==> src/rtl/pc_fetch_ctrl.sv <==
// PC register and non-pipelined instruction-fetch sequencer (IDLE/REQ/WAIT/HOLD).
// Optional macro PC_MISALIGN_TRAP_EN redirects misaligned PC loads to TRAP_PC.
module pc_fetch_ctrl #(
  parameter logic [31:0] RESET_PC = 32'h0000_0000,
  parameter logic [31:0] TRAP_PC  = 32'h0000_0080
) (
  input  logic        clk,
  input  logic        rst_n,
  input  logic [31:0] next_pc,
  input  logic        redirect,
  output logic [31:0] pc,
  output logic [31:0] pc_plus4,
  output logic        imem_req_valid,
  input  logic        imem_req_ready,
  output logic [31:0] imem_addr,
  input  logic        imem_rsp_valid,
  input  logic [31:0] imem_rsp_data,
`ifdef PC_MISALIGN_TRAP_EN
  output logic        misalign_trap,
  output logic [31:0] misalign_epc,
`endif
  output logic        if_valid,
  input  logic        if_ready,
  output logic [31:0] if_pc,
  output logic [31:0] if_instr
);

  localparam logic [1:0] IDLE = 2'd0;
  localparam logic [1:0] REQ  = 2'd1;
  localparam logic [1:0] WAIT = 2'd2;
  localparam logic [1:0] HOLD = 2'd3;

`ifdef PC_MISALIGN_TRAP_EN
  localparam bit TRAP_EN = 1'b1;
`else
  localparam bit TRAP_EN = 1'b0;
`endif

  logic [1:0]  state_reg, state_next;
  logic        drop_reg, drop_next;
  logic [31:0] pc_reg;
  logic        if_valid_reg, if_valid_next;
  logic [31:0] if_pc_reg, if_instr_reg;
  logic        pc_load, capture, misaligned;
  logic [31:0] pc_load_val;

  // Redirect wins over everything, except in IDLE where it is ignored.
  assign pc_load    = (state_reg != IDLE) &&
                      (redirect || (state_reg == HOLD && if_valid_reg && if_ready));
  assign misaligned = TRAP_EN && (next_pc[1:0] != 2'b00);
  assign pc_load_val = misaligned ? TRAP_PC : {next_pc[31:2], 2'b00};
  assign capture    = (state_reg == WAIT) && imem_rsp_valid && !drop_reg && !redirect;

  always_comb begin
    state_next    = state_reg;
    drop_next     = drop_reg;
    if_valid_next = if_valid_reg;
    case (state_reg)
      IDLE: state_next = REQ;
      REQ: begin
        if (imem_req_ready) begin
          state_next = WAIT;
          drop_next  = redirect;
        end
      end
      WAIT: begin
        if (imem_rsp_valid) begin
          if (drop_reg || redirect) begin
            state_next = REQ;
            drop_next  = 1'b0;
          end else begin
            state_next    = HOLD;
            if_valid_next = 1'b1;
          end
        end else if (redirect) begin
          drop_next = 1'b1;
        end
      end
      HOLD: begin
        if (redirect || if_ready) begin
          state_next    = REQ;
          if_valid_next = 1'b0;
        end
      end
      default: state_next = IDLE;
    endcase
  end

  always_ff @(posedge clk or negedge rst_n) begin
    if (!rst_n) begin
      state_reg    <= IDLE;
      drop_reg     <= 1'b0;
      pc_reg       <= RESET_PC;
      if_valid_reg <= 1'b0;
      if_pc_reg    <= 32'h0;
      if_instr_reg <= 32'h0;
    end else begin
      state_reg    <= state_next;
      drop_reg     <= drop_next;
      if_valid_reg <= if_valid_next;
      if (pc_load) pc_reg <= pc_load_val;
      if (capture) begin
        if_pc_reg    <= pc_reg;
        if_instr_reg <= imem_rsp_data;
      end
    end
  end

`ifdef PC_MISALIGN_TRAP_EN
  logic        trap_reg;
  logic [31:0] epc_reg;

  always_ff @(posedge clk or negedge rst_n) begin
    if (!rst_n) begin
      trap_reg <= 1'b0;
      epc_reg  <= 32'h0;
    end else begin
      trap_reg <= pc_load && misaligned;
      if (pc_load && misaligned) epc_reg <= next_pc;
    end
  end

  assign misalign_trap = trap_reg;
  assign misalign_epc  = epc_reg;
`endif

  assign pc             = pc_reg;
  assign pc_plus4       = pc_reg + 32'd4;
  assign imem_req_valid = (state_reg == REQ);
  assign imem_addr      = pc_reg;
  assign if_valid       = if_valid_reg;
  assign if_pc          = if_pc_reg;
  assign if_instr       = if_instr_reg;

endmodule

==> config.mk <==
export PLATFORM = asap7
export DESIGN_NAME = pc_fetch_ctrl
export DESIGN_NICKNAME = d
export VERILOG_FILES = /design/src/rtl/pc_fetch_ctrl.sv
export SDC_FILE = /design/constraint.sdc
export NUM_CORES = 1
export LEC_CHECK = 0
export BUFFER_PORTS_ARGS = -buffer_cell BUFx2_ASAP7_75t_R
export CAP_MARGIN = 20
export CORE_ASPECT_RATIO = 0.8
export CORE_UTILIZATION = 54
export CORNER = TC
export CTS_BUF_LIST = BUFx16f_ASAP7_75t_R
export CTS_CLUSTER_DIAMETER = 8
export DETAILED_ROUTE_END_ITERATION = 8
export GPL_TIMING_DRIVEN = 0
export PLACE_DENSITY_LB_ADDON = 0.3
export SYNTH_ARGS = -nofsm -noshare
export SYNTH_HDL_FRONTEND = slang
export SYNTH_SLANG_ARGS = --single-unit
==> constraint.sdc <==
# times in ps, capacitances in fF
create_clock -name clk -period 813 [get_ports clk]
set_input_delay 40.65 -clock clk [delete_from_list [all_inputs] [get_ports clk]]
set_output_delay 40.65 -clock clk [all_outputs]
set_load 2 [all_outputs]
# == After elaboration in Yosys (flattened, before gate mapping) ==
# Index checks and enable logic that the tools add are counted.
# W data, S select, Z words.
# totals
latch_bits,0
n_memories,0
elab_cells,48
ff_bits,96
output_inout_bits,162
in_bits,70
mem_bits_rw,0
romBits,0
# op_classes
bitwise_logic,0
multipliers,0
n_eq_ne,9
n_mux,14
shift,0
n_div,0
n_lt_le_gt_ge,0
reduce_logical,18
add_sub_neg,1
# op_table
operator,count
$add A32 B3 Y32 const B,1
$mux W2,4
$pmux W2 S4,1
$reduce_and A4 Y1,2
$mux W1,7
$logic_and A1 B1 Y1,6
$reduce_bool A2 Y1,3
$eq A2 B2 Y1 const B,2
$ne A2 B1 Y1 const B,2
$ne A2 B2 Y1 const B,2
$pmux W1 S2,2
$logic_or A1 B1 Y1,3
$ne A3 B2 Y1 const B,1
$ne A3 B3 Y1 const B,1
$reduce_and A3 Y1,1
$eq A2 B1 Y1 const B,1
$logic_not A1 Y1,2
$logic_not A2 Y1,1

# == Depth between registers and ports, before layout ==
# Gate-level depths: netlist of run 1.
# depth
depth_word,5
mapped_depth,6
depth_no_buf,4

# == Worst setup path after synthesis of run 1 ==
# OpenSTA, ideal clock, no wires.
# synth_path
path_kind,register to output
from,register pc_reg[2] (netlist: imem_addr[2])
to,output port pc_plus4[31]
t_arrival_ps,291.0
path_buffers,2
stages_incl_launch_ff,7
path_slack_ps,481.4
path_cell_list,DFFASRHQNx1 -> OR5x1 -> BUFx3 -> OR4x1 -> BUFx6f -> OR4x1 -> XNOR2x1
# synth_via
elab_chain_cells,1
# synth_lines
element,line,rtl
from (decl),41,logic [31:0] pc_reg;
from (signal assigned),101,if (pc_load) pc_reg <= pc_load_val;
$add A32 B3 Y32,128,assign pc_plus4 = pc_reg + 32'd4;
to (decl),12,"output logic [31:0] pc_plus4,"
# Every way passes these cells.

# == Final worst setup path of run 1 ==
# Same ends and word-level chain as after synthesis.

==> run metrics, run 1 <==
first-pass GRT wire length=2870 um; largest cells by area after synthesis=DFFASRHQNx1 (49%), AO21x1 (7.4%), BUFx2 (6.7%); final hold slack=13.33 ps; Critical Path RT=772 ps; Layout area overhead=36.74%; fmax=2416 MHz; reg2reg start=state_reg[0]; Clock Sinks=96; WP data arrival=373 ps; Initial Utilization=0.5557; post-layout min period=414.0 ps; nets@finish=960; Synth Cell Area=74.81 um^2; xor/xnor cell area share of the yosys netlist=0.03664; most used cell, CP=OR4x1; Worst Skew=3.626 ps; Power Density=8911 mW/mm^2; share of post-route cells with drive strength above 1=0.4905; library cells used by synthesis=27; hold path startpoint=next_pc[19]; Seq/Total Area, Yosys=0.4865; top_reg_cell synth=DFFASRHQNx1; GRT Residual Overflow=0; Synth Register Bits=96; register area=36.39 um^2; Mean Syn Cell Area=0.1353 um^2; simple logic cell fraction of the synthesized area=0.1493; final wirelength=1886 um; Comb power frac=0.529; cell taking the most area after synthesis=DFFASRHQNx1; largest net degree at the start of global routing=47; clock share of power=0.151; CP endpoint kind=primary output; Least-Margin Pin Slew=82.92 ps; Max FO, Critical Path=10; Placed Instances=954; Int Power=559.6 uW; Crit Path Category=reg -> out; vias=6288; Core ar.=134.6 um^2; startpoint type of the worst setup path=register; final slew viol count=0; Crit path max-delay family=simple AND/OR/NAND/NOR gates; DRC viols=0; DR iter-0 viols=154; area of the multi-input gates=28.65 um^2; YS warnings=1; commonest non-fill, non-tap cells in the layout=BUFx2 (290), INVx1 (101), DFFASRHQNx1 (96), TIEHIx1 (96), AO21x1 (63); Die Area=189.9 um^2; Root Buffer=BUFx16f; DR vias/cell=6.476; Pleak=0.07552 uW; fin area=102.3 um^2; worst path cell trace=OR5x1 > BUFx3 > OR4x1 > BUFx6f > OR4x1 > XNOR2x1 > BUFx2; crit path from=imem_addr[2]; TritonRoute pass-1 iters=4; Non-Filler Instances=971; Antenna Violating Nets Remaining=0; NetSw=351.8 uW; max reg flops=32; # resized after CTS=0; n_diodes=0; H-tree level count=3; port bufs=221; Critical path buffers and inverters=3; Reg clk slew, reported paths=12 ps; Hold Crit Class=in -> reg; post-synthesis adder-cell area fraction=0; # IOs=232; status=completed; Sw Ratio=0.3860; maximum vdd drop=2.396 mV; vias in the first global route=5933; Crit path largest cell delay=79 ps; slowest stage cell, crit path=DFFASRHQNx1; RSZ-0062 raised after global routing=false; number of buffers created by CTS=9; Filler Cell Count=692; Yosys top cell area share=0.4865; total track usage=0.1200; worst-skew pair later-pin latency=48 ps; Mapped Cells=553; drt wl/cell=1.942 um; commonest non-fill, non-tap cell in the layout=BUFx2; DP Wirelength=1512 um; Compound-Gate Fraction of Synth Area=0.1970; max-capacitance violation count=0; Setup Viol. Count Final=0; Die Wd=15.16 um; Hold Vio Cnt, Final=0; site row count=38; Seq pwr share=0.321; Cell Area, Placed=98.37 um^2; Synth async-reset ratio=1.000; GP Congestion=0.6037; clock tree buffer depth=2; main combinational cell family by area after synthesis=compound AO/OA/AOI/OAI gates; final setup TNS=0 ps; Die Span Y=12.53 um; relative slew slack=0.7409; CTS tree=built; period utilisation layout=0.5092
worst reg2reg max path: stages (launching register included):
cell and delay [ps]:
DFFASRHQNx1 79, AND5x1 50, BUFx2 38, BUFx2 41, AND2x2 27, AO21x1 16
power groups by stage:
stage / clock network, uW / logic (uW) / registers (uW)
6_report: 137 / 482 / 292
5_1_grt: 142 / 504 / 296
4_1_cts: 138 / 484 / 292
3_5_place_dp: 0 / 482 / 294
3_3_place_gp: 0 / 475 / 293
2_1_floorplan: 0 / 311 / 285
path summary, 6_finish.rpt:
path | endpoint | slack, ps | depth (start not counted)
max reg2reg | if_instr[15] | 542 | 5
max in group asynchronous | if_instr[11] | 683 | 4
min | imem_addr[19] | 13 | 2
max | pc_plus4[31] | 399 | 7
min reg2reg | if_valid | 65 | 1
min in group asynchronous | if_pc[10] | 14 | 2
through the flow:
stage                 util  total power, uW  setup WS, ps
floorplan                -            596.9         481.4
CTS                 0.7598            914.2         399.0
global route        0.7598            941.9         391.3
detailed placement  0.7307            776.0         452.5
global placement    0.7249            767.3         456.7
finish              0.7598            911.5         399.0
cell families after synthesis:
kind of cell / after synthesis
compound gates: 145
xor+xnor: 17
buf+inv: 172
flops: 96
other cells: 2
simple gates: 121
routing by layer:
metal  vias to the layer above  global-route usage  routed length [um]
M7                           -                   0                   0
M6                           0                   0                   0
M5                           0             0.04753                 133
M4                         144             0.05488                 295
M3                         587              0.2354                 873
M2                        3247              0.2563                 584
M1                        2310                   -                   -
what timing repair did:
action / CTS / global route
hold endpoints to repair: 5 / 0
setup buffers: 0 / 0
hold buffers: 1 / 0
synthesized netlist by cell type (2+ instances only):
cell type,n
DFFASRHQNx1,96
BUFx2,69
OAI21x1,5
NOR3x1,2
XNOR2x2,15
AOI21x1,4
OR5x1,4
OR3x1,14
OA211x2,31
INVx1,101
AND2x2,39
NAND2x1,35
OR4x1,20
NOR2x1,4
OR2x2,2
OA21x2,38
AOI22x1,2
AO21x1,63
cell type report:
cell class,count,share of cell area
buffer,71,0.05145
tap,76,0.02166
inverter,101,0.04319
clock buffer,9,0.02822
clock inverter,7,0.009407
timing repair buffer,224,0.1658
tie,104,0.04447
sequential,96,0.3558
multi-input combinational,283,0.2801
No activity file was read; power rests on OpenSTA's default activity.
==> inputs of run 2 (changes only) <==
CORE_UTILIZATION = 51   (was 54)
clock period = 429 ps   (was 813 ps; I/O delays follow)
==> run 2 against run 1 <==
The flow now finishes with violations (negative hold slack). Global-route usage decreased by 0.18 points. Critical path depth unchanged. Sequential share of layout area decreased by 0.62 points. First-iteration DRC count decreased by 3.9%. Non-clock buffer count increased by 31. Combinational power increased by 91%. Cell area increased by 1.8%. Via count increased by 2.1%. Core utilization decreased by 2.7 points. Die area increased by 5.0%. Wire length increased by 3.2%. Sequential cell count unchanged. Largest cell class unchanged.
==> run metrics, run 2 (same netlist as run 1, synthesis figures left out) <==
status=finished with violations (was completed); violated checks=negative hold slack; DR iter-0 viols=148 (was 154); drt wl/cell=1.939 um (was 1.942 um); Setup Fix Bufs, Post-CTS=0 (unchanged); Setup Viol. Count Final=0 (unchanged); Hold Crit Class=in -> async (was in -> reg); CTS Hold Bufs=32 (was 1); RSZ-0062 raised after global routing=false (unchanged); final setup TNS=0 ps (unchanged); fin area=104.1 um^2 (was 102.3 um^2); total track usage=0.1182 (was 0.1200); final slew viol count=0 (unchanged); largest net degree at the start of global routing=39 (was 47); final worst setup slack=33.72 ps (was 399.0 ps); GP Congestion=0.6012 (was 0.6037); CTS tree=built (unchanged); Antenna Violating Nets Remaining=0 (unchanged); Layout area overhead=39.17% (was 36.74%); Max FO, Critical Path=10 (unchanged); worst-skew pair later-pin latency=50 ps (was 48 ps); first-pass GRT wire length=3030 um (was 2870 um); Die Span Y=12.83 um (was 12.53 um); startpoint type of the worst setup path=register (unchanged); final wirelength=1947 um (was 1886 um); # resized after CTS=0 (unchanged); Power Density=16670 mW/mm^2 (was 8911 mW/mm^2); WL M2=643 um (was 584 um); DP Wirelength=1521 um (was 1512 um); clock tree buffer depth=2 (unchanged); site row count=39 (was 38); Util after Layout=0.7324 (was 0.7598); fmax=2530 MHz; vias in the first global route=6169 (was 5933); port bufs=221 (unchanged); Core ar.=142.2 um^2 (was 134.6 um^2); maximum vdd drop=5.375 mV (was 2.396 mV); DRC viols=0 (unchanged); max reg flops=32 (unchanged); Root Buffer=BUFx16f (unchanged); Critical Path RT=408 ps (was 772 ps); Pleak=0.07750 uW (was 0.07552 uW); H-tree level count=3 (unchanged); max-capacitance violation count=0 (unchanged); # IOs=232 (unchanged); Worst Skew=6.292 ps (was 3.626 ps); Cell Area, Placed=98.31 um^2 (was 98.37 um^2); nets@finish=991 (was 960); number of buffers created by CTS=9 (unchanged); relative slew slack=0.6587 (was 0.7409); Hold Vio Cnt, Final=2 (was 0); period utilisation layout=0.9214; Die Wd=15.54 um (was 15.16 um); Filler Cell Count=731 (was 692); DR WL M3=921 um (was 873 um); TritonRoute pass-1 iters=4 (unchanged); CP endpoint kind=primary output (unchanged); post-layout min period=395.3 ps; n_diodes=0 (unchanged); wire length on M4=257 um (was 295 um); commonest non-fill, non-tap cell in the layout=BUFx2 (unchanged); share of post-route cells with drive strength above 1=0.5076 (was 0.4905); DR vias/cell=6.395 (was 6.476); Die Area=199.4 um^2 (was 189.9 um^2); GRT Residual Overflow=0 (unchanged); Crit Path Category=reg -> out (unchanged); Initial Utilization=0.5263 (was 0.5557); Least-Margin Pin Slew=109.2 ps (was 82.92 ps); vias=6421 (was 6288); commonest non-fill, non-tap cells in the layout=BUFx2 (321), INVx1 (101), DFFASRHQNx1 (96), TIEHIx1 (96), AO21x1 (63) (was BUFx2 (290), INVx1 (101), DFFASRHQNx1 (96), TIEHIx1 (96), AO21x1 (63)); Clock Sinks=96 (unchanged); DP Worst Slack=90.38 ps (was 452.5 ps); WP data arrival=374 ps (was 373 ps); final hold slack=-0.4962 ps (was 13.33 ps); Reg clk slew, reported paths=13 ps (was 12 ps)
## run 2: cell count changes in the layout (fill, tap and decap cells not counted)
| cell | delta |
|---|---|
| INVx6 | +2 |
| INVx4 | +1 |
| BUFx2 | +31 |
| BUFx16f | +1 |
| INVx2 | -1 |
| BUFx24 | -1 |
| CKINVDCx5p33 | -2 |
## run 2: power breakdown
group / total, uW / switching (uW) / leakage [uW] / internal (uW)
Clock: 262 / 110 / 0.00527 / 151
Combinational: 920 / 459 / 0.0561 / 461
Sequential: 554 / 102 / 0.0161 / 452
## run 2: layout make-up
class                      count  area (um^2)  area share
buffer                        71        5.263     0.05055
sequential                    96        36.39      0.3495
inverter                     101        4.418     0.04243
clock buffer                   9        2.887     0.02773
tap                           78        2.274     0.02185
tie                          104        4.549     0.04369
timing repair buffer         255        19.10      0.1834
clock inverter                 7       0.5832    0.005601
multi-input combinational    283        28.65      0.2752
## run 2: final timing paths
kind                         startpoint      endpoint  slack [ps]  cells after the start
max                        imem_addr[6]  pc_plus4[31]          34                      7
min                               rst_n  imem_addr[7]        -0.5                      3
max reg2reg                state_reg[0]  if_instr[16]         153                      5
min reg2reg                    if_valid      if_valid          64                      1
max in group asynchronous         rst_n  if_instr[14]         375                      3
min in group clk               if_ready      if_valid           8                      3
## run 2: critical path, cell delays in order, from the launching register on
cell,delay [ps]
DFFASRHQNx1,75
OR5x1,54
BUFx3,27
OR4x1,49
BUFx6f,28
OR4x1,42
XNOR2x1,23
BUFx2,24
## run 2: layer usage
metal,share of wire,GRT usage,vias up
M7,0,0,-
M5,0.064,0.04612,2
M3,0.47,0.2348,539
M4,0.13,0.04855,139
M6,0,0,0
M1,-,-,2372
M2,0.33,0.2540,3369
## run 2: stage by stage
stage                     std cells  power [uW]  hold WS [ps]
after detailed placement        956        1471         31.81
after floorplan                 655        1131        0.2873
final                          1004        1736       -0.4962
after global routing           1004        1795         2.640
after global placement          954        1455         46.34
after CTS                      1004        1738       0.07607
==> inputs of run 3 (changes only) <==
CELL_PAD_IN_SITES_DETAIL_PLACEMENT = 0   (was not set)
CELL_PAD_IN_SITES_GLOBAL_PLACEMENT = 1   (was not set)
CORE_UTILIZATION = 38   (was 51)
==> run 3 against run 2 <==
The run now ends clean. Worst hold slack improved by 8.7 ps. Clock skew decreased by 2.5 ps. Non-clock buffer count increased by 1.
==> run metrics, run 3 (same netlist as run 1, synthesis figures left out) <==
status=completed (was finished with violations); Worst Skew=3.830 ps (was 6.292 ps); final wirelength=1992 um (was 1947 um); total track usage=0.09372 (was 0.1182); slowest stage cell, crit path=DFFASRHQNx1 (unchanged); port bufs=221 (unchanged); Int Power=1064 uW (about the same); vias=6310 (was 6421); DR WL M3=863 um (was 921 um); drt wl/cell=1.955 um (was 1.939 um); DR vias/cell=6.192 (was 6.395); DP Wirelength=1540 um (was 1521 um); DR iter-0 viols=141 (was 148); NetSw=665.7 uW (was 671.3 uW); final setup TNS=0 ps (unchanged); reg2reg path depth=5 (unchanged); WP data arrival=371 ps (was 374 ps); Die Area=257.3 um^2 (was 199.4 um^2); max-capacitance violation count=0 (unchanged); commonest non-fill, non-tap cells in the layout=BUFx2 (322), INVx1 (101), DFFASRHQNx1 (96), TIEHIx1 (96), AO21x1 (63) (was BUFx2 (321), INVx1 (101), DFFASRHQNx1 (96), TIEHIx1 (96), AO21x1 (63)); worst path cell trace=OR5x1 > BUFx3 > OR4x1 > BUFx6f > OR4x1 > XNOR2x1 > BUFx2 (unchanged); fmax=2547 MHz (was 2530 MHz); # IOs=232 (unchanged); period utilisation layout=0.9151 (was 0.9214); Power Density=16510 mW/mm^2 (was 16670 mW/mm^2); Crit path largest cell delay=78 ps (was 75 ps); vias in the first global route=5846 (was 6169); Clock Sinks=96 (unchanged); DRC viols=0 (unchanged); H-tree level count=3 (unchanged); clock tree buffer depth=2 (unchanged); GRT Residual Overflow=0 (unchanged); most used cell, CP=OR4x1 (unchanged); max reg flops=32 (unchanged); site row count=46 (was 39); Root Buffer=BUFx16f (unchanged); number of buffers created by CTS=9 (unchanged); Hold Vio Cnt, Final=0 (was 2); Comb power frac=0.528 (was 0.530); first-pass GRT wire length=3061 um (was 3030 um); Hold Crit Class=in -> reg (was in -> async); share of post-route cells with drive strength above 1=0.5081 (was 0.5076); TritonRoute pass-1 iters=4 (unchanged); startpoint type of the worst setup path=register (unchanged); Seq pwr share=0.320 (was 0.319); clock share of power=0.152 (was 0.151); Max FO, Critical Path=10 (unchanged); final worst setup slack=36.41 ps (was 33.72 ps); post-layout min period=392.6 ps (was 395.3 ps); largest net degree at the start of global routing=35 (was 39); GP Congestion=0.5594 (was 0.6012); WHS Path Cells=3; commonest non-fill, non-tap cell in the layout=BUFx2 (unchanged); DP Worst Slack=88.82 ps (was 90.38 ps); Least-Margin Pin Slew=97.77 ps (was 109.2 ps); Reg clk slew, reported paths=13 ps (about the same); Pleak=0.07751 uW (was 0.07750 uW); Critical Path RT=408 ps (about the same); Critical path buffers and inverters=3 (unchanged); Die Span Y=14.55 um (was 12.83 um); Layout area overhead=40.05% (was 39.17%); CTS tree=built (unchanged); CP Depth=7 (unchanged); RSZ-0062 raised after global routing=false (unchanged); n_diodes=0 (unchanged); Crit path max-delay family=simple AND/OR/NAND/NOR gates (unchanged); Die Wd=17.69 um (was 15.54 um); nets@finish=992 (was 991); Initial Utilization=0.3846 (was 0.5263); Setup Viol. Count Final=0 (unchanged); Sw Ratio=0.3849 (was 0.3867); Core ar.=194.5 um^2 (was 142.2 um^2); CP endpoint kind=primary output (unchanged); relative slew slack=0.6945 (was 0.6587); WL M2=781 um (was 643 um); Crit Path Category=reg -> out (unchanged); worst-skew pair later-pin latency=49 ps (was 50 ps); Antenna Violating Nets Remaining=0 (unchanged); maximum vdd drop=5.116 mV (was 5.375 mV); final slew viol count=0 (unchanged); wire length on M4=232 um (was 257 um)
## run 3: worst paths after layout
kind                            endpoint  slack (ps)         start
setup / recovery            pc_plus4[31]          36  imem_addr[2]
hold / removal                  if_valid           8      if_ready
setup reg to reg            if_instr[19]         153  state_reg[0]
hold reg to reg                 if_valid          64      if_valid
max in group asynchronous  imem_addr[20]         338         rst_n
min in group asynchronous   if_instr[22]          11         rst_n
## run 3: final cells by class
cell class | instances | area [um^2]
fill | 1130 | 89.73
sequential | 96 | 36.39
multi-input combinational | 283 | 28.65
timing repair buffer | 256 | 19.17
buffer | 71 | 5.263
tie | 104 | 4.549
inverter | 101 | 4.418
clock buffer | 9 | 2.887
tap | 92 | 2.683
clock inverter | 7 | 0.7582
## run 3: metrics by stage
stage	hold WS (ps)	cells	total power (uW)	instance area, um^2	utilization
finish	8.241	1019	1730	104.8	0.5387
global route	6.623	1019	1798	104.8	0.5387
floorplan	0.2873	655	1131	79.27	-
CTS	5.762	1019	1742	104.8	0.5387
global placement	46.25	968	1467	98.07	0.5042
detailed placement	37.33	970	1473	98.72	0.5076
## run 3: layer usage
layer	track usage	vias up
M1	-	2374
M2	0.2177	3343
M3	0.1664	449
M4	0.04490	142
M5	0.03437	2
M6	0	0
M7	0	-
## run 3: power by group through the flow
stage	registers, uW	clock network [uW]	logic [uW]
after floorplan	541	0	590
after global placement	558	0	910
after detailed placement	559	0	914
after CTS	554	266	923
after global routing	563	274	961
final	553	262	914
## run 3: what timing repair did
item | in CTS | in global routing
hold buffers | 33 | 0
hold endpoints to repair | 58 | 0
setup buffers | 0 | 0
resized for setup | 0 | 0
## run 3: tightest hold or removal path, delay by kind of cell
kind / cells / cell delay [ps]
buffers and inverters: 1 / 16
AOI/OAI and AO/OA: 2 / 34
